[src/rtl/nxn_game_pkg.sv]
// Shared types and constants for the N x N board game controller.
package nxn_game_pkg;

    typedef enum logic [1:0] {
        EMPTY  = 2'b00,
        CELL_X = 2'b01,
        CELL_O = 2'b10
    } cell_t;

    typedef enum logic [1:0] {
        WAIT  = 2'b00,
        CHECK = 2'b01,
        OVER  = 2'b10
    } state_t;

    localparam int NUM_DIRS = 4;

    // Row/column step per direction: horizontal, vertical, diagonal, anti-diagonal.
    localparam int DIR_DR [NUM_DIRS] = '{0, 1, 1, 1};
    localparam int DIR_DC [NUM_DIRS] = '{1, 0, 1, -1};

    function automatic cell_t player_cell(input logic player);
        return player ? CELL_O : CELL_X;
    endfunction

endpackage

[src/rtl/run_checker.sv]
// Counts the same-symbol run through the last placed cell along one direction.
module run_checker
    import nxn_game_pkg::*;
#(
    parameter int BOARD_N = 3,
    parameter int WIN_K   = 3,
    localparam int IDX_W  = $clog2(BOARD_N),
    localparam int CELLS  = BOARD_N * BOARD_N,
    localparam int CIDX_W = $clog2(CELLS),
    localparam int LEN_W  = $clog2(2 * WIN_K)
) (
    input  logic [2*CELLS-1:0] board,
    input  logic [IDX_W-1:0]   last_row,
    input  logic [IDX_W-1:0]   last_col,
    input  logic [1:0]         symbol,
    input  logic [1:0]         dir,
    output logic [LEN_W-1:0]   run_len,
    output logic [CELLS-1:0]   run_mask
);

    always_comb begin
        int dr, dc, sgn, r, c, idx;
        logic on_board, extend;
        dr       = DIR_DR[dir];
        dc       = DIR_DC[dir];
        sgn      = 1;
        r        = 0;
        c        = 0;
        idx      = 0;
        on_board = 1'b0;
        extend   = 1'b0;
        run_len  = LEN_W'(1);
        run_mask = '0;
        run_mask[CIDX_W'(int'(last_row) * BOARD_N + int'(last_col))] = 1'b1;
        // Walk outward on each side and stop at the first foreign cell or board edge.
        for (int side = 0; side < 2; side++) begin
            sgn    = (side == 0) ? 1 : -1;
            extend = 1'b1;
            for (int s = 1; s < WIN_K; s++) begin
                r        = int'(last_row) + sgn * s * dr;
                c        = int'(last_col) + sgn * s * dc;
                on_board = (r >= 0) && (r < BOARD_N) && (c >= 0) && (c < BOARD_N);
                idx      = on_board ? (r * BOARD_N + c) : 0;
                if (extend && on_board && (board[{CIDX_W'(idx), 1'b0} +: 2] == symbol)) begin
                    run_len = run_len + 1'b1;
                    run_mask[CIDX_W'(idx)] = 1'b1;
                end else begin
                    extend = 1'b0;
                end
            end
        end
    end

endmodule

[src/rtl/nxn_board_game.sv]
// N x N K-in-a-row game controller: board registers, move handshake, turn timer
// and incremental win/draw detection around the last placed cell.
module nxn_board_game
    import nxn_game_pkg::*;
#(
    parameter int BOARD_N        = 3,
    parameter int WIN_K          = 3,
    parameter int TIMEOUT_CYCLES = 0,
    localparam int IDX_W = $clog2(BOARD_N),
    localparam int CELLS = BOARD_N * BOARD_N,
    localparam int CNT_W = $clog2(CELLS + 1)
) (
    input  logic               clk,
    input  logic               rst,
    input  logic               new_game,
    input  logic               move_valid,
    output logic               move_ready,
    input  logic               move_player,
    input  logic [IDX_W-1:0]   move_row,
    input  logic [IDX_W-1:0]   move_col,
    output logic [2*CELLS-1:0] board,
    output logic               turn,
    output logic               illegal_move,
    output logic               timeout_pulse,
    output logic               game_over,
    output logic [1:0]         winner,
    output logic               draw,
    output logic [CELLS-1:0]   win_mask,
    output logic [CNT_W-1:0]   move_count
);

    localparam int CIDX_W = $clog2(CELLS);
    localparam int LEN_W  = $clog2(2 * WIN_K);
    localparam int TMR_W  = (TIMEOUT_CYCLES > 2) ? $clog2(TIMEOUT_CYCLES) : 1;
    localparam logic [TMR_W-1:0] TMR_LOAD = TMR_W'((TIMEOUT_CYCLES > 0) ? TIMEOUT_CYCLES - 1 : 0);

    state_t            state;
    logic [IDX_W-1:0]  last_row, last_col;
    logic [TMR_W-1:0]  tmr;
    logic              accept, in_range, legal, win;
    logic [CIDX_W-1:0] move_idx;
    logic [1:0]        turn_sym;
    logic [CELLS-1:0]  win_acc;
    logic [LEN_W-1:0]  run_len  [NUM_DIRS];
    logic [CELLS-1:0]  run_mask [NUM_DIRS];

    assign move_ready = (state == WAIT);
    assign accept     = move_valid && move_ready && !new_game;
    assign in_range   = (int'(move_row) < BOARD_N) && (int'(move_col) < BOARD_N);
    assign move_idx   = in_range ? CIDX_W'(int'(move_row) * BOARD_N + int'(move_col)) : '0;
    assign legal      = (move_player == turn) && in_range && (board[{move_idx, 1'b0} +: 2] == EMPTY);
    assign turn_sym   = player_cell(turn);

    for (genvar d = 0; d < NUM_DIRS; d++) begin : g_dir
        run_checker #(.BOARD_N(BOARD_N), .WIN_K(WIN_K)) u_run (
            .board    (board),
            .last_row (last_row),
            .last_col (last_col),
            .symbol   (turn_sym),
            .dir      (2'(d)),
            .run_len  (run_len[d]),
            .run_mask (run_mask[d])
        );
    end

    always_comb begin
        win     = 1'b0;
        win_acc = '0;
        for (int d = 0; d < NUM_DIRS; d++) begin
            if (int'(run_len[d]) >= WIN_K) begin
                win     = 1'b1;
                win_acc = win_acc | run_mask[d];
            end
        end
    end

    always_ff @(posedge clk or negedge rst) begin
        if (!rst) begin
            state         <= WAIT;
            board         <= '0;
            turn          <= 1'b0;
            illegal_move  <= 1'b0;
            timeout_pulse <= 1'b0;
            game_over     <= 1'b0;
            winner        <= 2'b00;
            draw          <= 1'b0;
            win_mask      <= '0;
            move_count    <= '0;
            last_row      <= '0;
            last_col      <= '0;
            tmr           <= TMR_LOAD;
        end else if (new_game) begin
            state         <= WAIT;
            board         <= '0;
            turn          <= 1'b0;
            illegal_move  <= 1'b0;
            timeout_pulse <= 1'b0;
            game_over     <= 1'b0;
            winner        <= 2'b00;
            draw          <= 1'b0;
            win_mask      <= '0;
            move_count    <= '0;
            last_row      <= '0;
            last_col      <= '0;
            tmr           <= TMR_LOAD;
        end else begin
            illegal_move  <= 1'b0;
            timeout_pulse <= 1'b0;
            case (state)
                WAIT: begin
                    if (accept && legal) begin
                        board[{move_idx, 1'b0} +: 2] <= turn_sym;
                        move_count <= (move_count == CNT_W'(CELLS)) ? move_count : move_count + 1'b1;
                        last_row   <= move_row;
                        last_col   <= move_col;
                        tmr        <= TMR_LOAD;
                        state      <= CHECK;
                    end else begin
                        illegal_move <= accept;
                        // A legal move in the expiry cycle takes the branch above instead.
                        if (TIMEOUT_CYCLES > 0) begin
                            if (tmr == '0) begin
                                timeout_pulse <= 1'b1;
                                turn          <= ~turn;
                                tmr           <= TMR_LOAD;
                            end else begin
                                tmr <= tmr - 1'b1;
                            end
                        end
                    end
                end
                CHECK: begin
                    if (win) begin
                        winner    <= turn_sym;
                        win_mask  <= win_acc;
                        game_over <= 1'b1;
                        state     <= OVER;
                    end else if (move_count == CNT_W'(CELLS)) begin
                        draw      <= 1'b1;
                        game_over <= 1'b1;
                        state     <= OVER;
                    end else begin
                        turn  <= ~turn;
                        state <= WAIT;
                    end
                end
                OVER:    state <= OVER;
                default: state <= WAIT;
            endcase
        end
    end

endmodule

[config.mk]
export PLATFORM = asap7
export DESIGN_NAME = nxn_board_game
export DESIGN_NICKNAME = d
export VERILOG_FILES = /design/src/rtl/nxn_game_pkg.sv /design/src/rtl/run_checker.sv /design/src/rtl/nxn_board_game.sv
export SDC_FILE = /design/constraint.sdc
export NUM_CORES = 1
export LEC_CHECK = 0
export ABC_AREA = 1
export BUFFER_PORTS_ARGS = -buffer_cell BUFx2_ASAP7_75t_R
export CAP_MARGIN = 20
export CORE_MARGIN = 1.2
export CORE_UTILIZATION = 30
export CORNER = BC
export DETAILED_ROUTE_END_ITERATION = 8
export GPL_TIMING_DRIVEN = 0
export SYNTH_ARGS = -nofsm -noshare
export SYNTH_HDL_FRONTEND = slang
export SYNTH_SLANG_ARGS = --single-unit
[constraint.sdc]
# times in ps, capacitances in fF
create_clock -name clk -period 410 [get_ports clk]
set_clock_uncertainty 5 [all_clocks]
set_input_delay 20.5 -clock clk [delete_from_list [all_inputs] [get_ports clk]]
set_output_delay 20.5 -clock clk [all_outputs]
set_load 0.5 [all_outputs]
==> results.json <==
{
  "area_growth_pct": 11.1,
  "yosysTopAreaCell": "DFFASRHQNx1",
  "hold_viol_final": 4,
  "routabilityCongestion": 0.648,
  "final.setup.tns_ps": 0,
  "outcome": "complete, but fails checks",
  "crit_type": "flop to flop",
  "fp.coreArea_um2": 363,
  "num_vias": 9464,
  "ant_nets": 0,
  "worst_pin_slew_ps": 171,
  "die_area_um2": 470,
  "grt_pass1_vias": 8554,
  "drive_above_1_share_pct": 20.2,
  "dp_hpwl_mm": 2.59,
  "clockRootBuffer": "BUFx4",
  "cts_sinks": 42,
  "drt-pass1-iter-count": 4,
  "wl_per_cell_um": 2.52,
  "cts.path.max_buffers": 2,
  "ys_types": 36,
  "arrival_ps": 423,
  "maxSlewViolCount": 0,
  "htreeDepth": 2,
  "io_pins": 48,
  "required_ps": 435,
  "hp-class": "input port to async pin",
  "max_cap_viol_count": 0,
  "period_needed_ps": 398,
  "avgSynthCellArea_um2": 0.106,
  "p_leak_uw": 0.0830,
  "routed_via_density": 7.20,
  "gr-total-overflow": 0,
  "grt_max_degree": 43,
  "start_kind": "flop",
  "dieHeight_um": 21.7,
  "violations": "hold timing",
  "grt_pass1_wl_mm": 4.95,
  "crit_path_end_kind": "flop",
  "path_max_fanout": 10,
  "ys_seq_elements": 42,
  "first_iter_violations": 172,
  "cts.reportedPaths.clkPinSlew_ps": 20,
  "io_buffer_count": 45,
  "drc": 0,
  "nets": 1184,
  "dp.cells": 1282,
  "whs_ps": -3.22,
  "cts_tree": "done",
  "grt_usage_pct": 8.30,
  "num_rows": 70,
  "start_util_pct": 30.7,
  "maxSlewHeadroom_pct": 46.5,
  "ys_seq_area_share_pct": 14.3,
  "clkLatencyLatePin_ps": 44,
  "syn_inst": 1055,
  "instances_no_fill": 1315,
  "async_reset_ff_share_pct": 100,
  "synth_area_um2": 112,
  "synth_common_cells": "170 x NAND2x1, 170 x NOR2x1, 133 x INVx1, 126 x OAI21x1, 106 x AOI21x1",
  "synth_warnings": 1,
  "cts_buffers": 5,
  "max_freq_ghz": 2.51,
  "wirelength_mm": 3.31,
  "n_antenna_cell": 0,
  "synth_top_area_share_pct": 14.3,
  "fin_util_pct": 34.1,
  "final-setup-viol-count": 0,
  "vdd_drop_max_uv": 2550,
  "synthTopCellsByArea": "DFFASRHQNx1 14%, NAND2x1 13%, NOR2x1 13%",
  "ys.flop_type": "DFFASRHQNx1",
  "finalCritPeriodShare_pct": 97.1,
  "powerDensity_nw_per_um2": 3320,
  "die_x_um": 21.7
}
==> report_power, final <==
group | internal [uW] | switching (uW)
registers | 87.6 | 1.05
logic | 72.0 | 151
clock network | 45.4 | 54.0
total | 205 | 206
==> state kept, by name (all words and copies together) (netlist names), 2 cells and up <==
name and cells:
move_count 4, last_row 2, last_col 2, state 2, win_mask 8, board 18, winner 2
==> kinds of logic after synthesis <==
family                   share of synthesized area (%)
other                                           0.0784
flip-flops                                        14.3
AO/OA/AOI/OAI                                     33.3
buffers and inverters                             9.73
AND/OR/NAND/NOR                                   41.3
adder cells (fa/ha/maj)                          0.183
XOR/XNOR                                          1.15
==> worst max-delay path, cell delays in order (launching register included) <==
cell	delay [ps]
DFFASRHQNx1	44
BUFx6f	19
BUFx6f	19
NOR2x1	23
NOR2x2	23
NAND2x1	35
NOR2x1	16
OAI21x1	17
INVx1	10
OAI21x1	11
OAI21x1	12
AOI21x1	16
INVx1	10
NOR2x1	26
OAI21x1	19
NAND2x2	21
OAI21x1	15
NAND2x1	13
AOI21x1	10
OAI21x1	10
==> cell type report <==
| class | instances | area, um^2 |
|---|---|---|
| fill | 1827 | 239 |
| multi-input combinational | 821 | 85.0 |
| sequential | 42 | 15.9 |
| inverter | 141 | 6.42 |
| timing repair buffer | 70 | 5.37 |
| buffer | 49 | 4.49 |
| tap | 140 | 4.08 |
| tie | 44 | 1.92 |
| clock buffer | 7 | 0.758 |
| clock inverter | 1 | 0.102 |
==> placed cells by master (no fill, tap or decap), types with 2 or more instances in the layout <==
master,n
NAND2x1,168
NOR2x1,168
INVx1,130
OAI21x1,126
AOI21x1,106
BUFx2,87
AO21x1,56
DFFASRHQNx1,42
TIEHIx1,42
AND2x2,40
AND3x1,34
NAND3x1,24
OA21x2,23
BUFx3,21
NAND2x2,16
BUFx6f,12
NOR3x1,12
NOR2x2,10
XOR2x2,6
INVx2,6
AND4x1,5
BUFx4,5
AOI22x1,4
INVx3,4
AO22x1,4
AO221x1,3
AOI211x1,3
OR3x1,2
XNOR2x2,2
OAI22x1,2
OR4x1,2
AO32x1,2
TIELOx1,2
==> final timing paths <==
| kind | startpoint | end | slack (ps) | cells after the start |
|---|---|---|---|---|
| setup reg to reg | last_col[1]$_DFFE_PN0P_ | win_mask[4]$_DFFE_PN0P_ | 12 | 19 |
| setup / recovery | last_col[1]$_DFFE_PN0P_ | win_mask[4]$_DFFE_PN0P_ | 12 | 19 |
| hold reg to reg | winner[1]$_DFFE_PN0P_ | winner[1]$_DFFE_PN0P_ | 33 | 1 |
| min in group clk | move_col[1] | last_col[1]$_DFFE_PN0P_ | 7 | 4 |
| hold / removal | rst | board[7]$_DFFE_PN0P_ | -3 | 2 |
| max in group asynchronous | rst | win_mask[5]$_DFFE_PN0P_ | 356 | 2 |
==> layer usage <==
metal | share of wire (%) | wire length (um) | track usage [%]
M7 | 0 | 0 | 0
M6 | 0.060 | 2 | 0
M5 | 1.4 | 47 | 0.916
M4 | 10 | 334 | 2.17
M3 | 49 | 1620 | 17.0
M2 | 39 | 1310 | 20.0
==> repair_timing <==
action                                  CTS  global route
resized for setup                         0             7
setup buffers                             0            18
hold buffers                              7             0
endpoints found under the setup margin    0            10
endpoints found under the hold margin    17             0
==> per-stage QoR <==
stage          setup slack [ps]  total power (uW)  area (um^2)
2_1_floorplan              54.1               278          113
3_3_place_gp               12.7               308          121
3_5_place_dp               11.9               309          121
4_1_cts                    7.86               410          122
5_1_grt                  -0.787               426          124
6_report                   11.9               411          124
(Power assumes the default switching activity.)
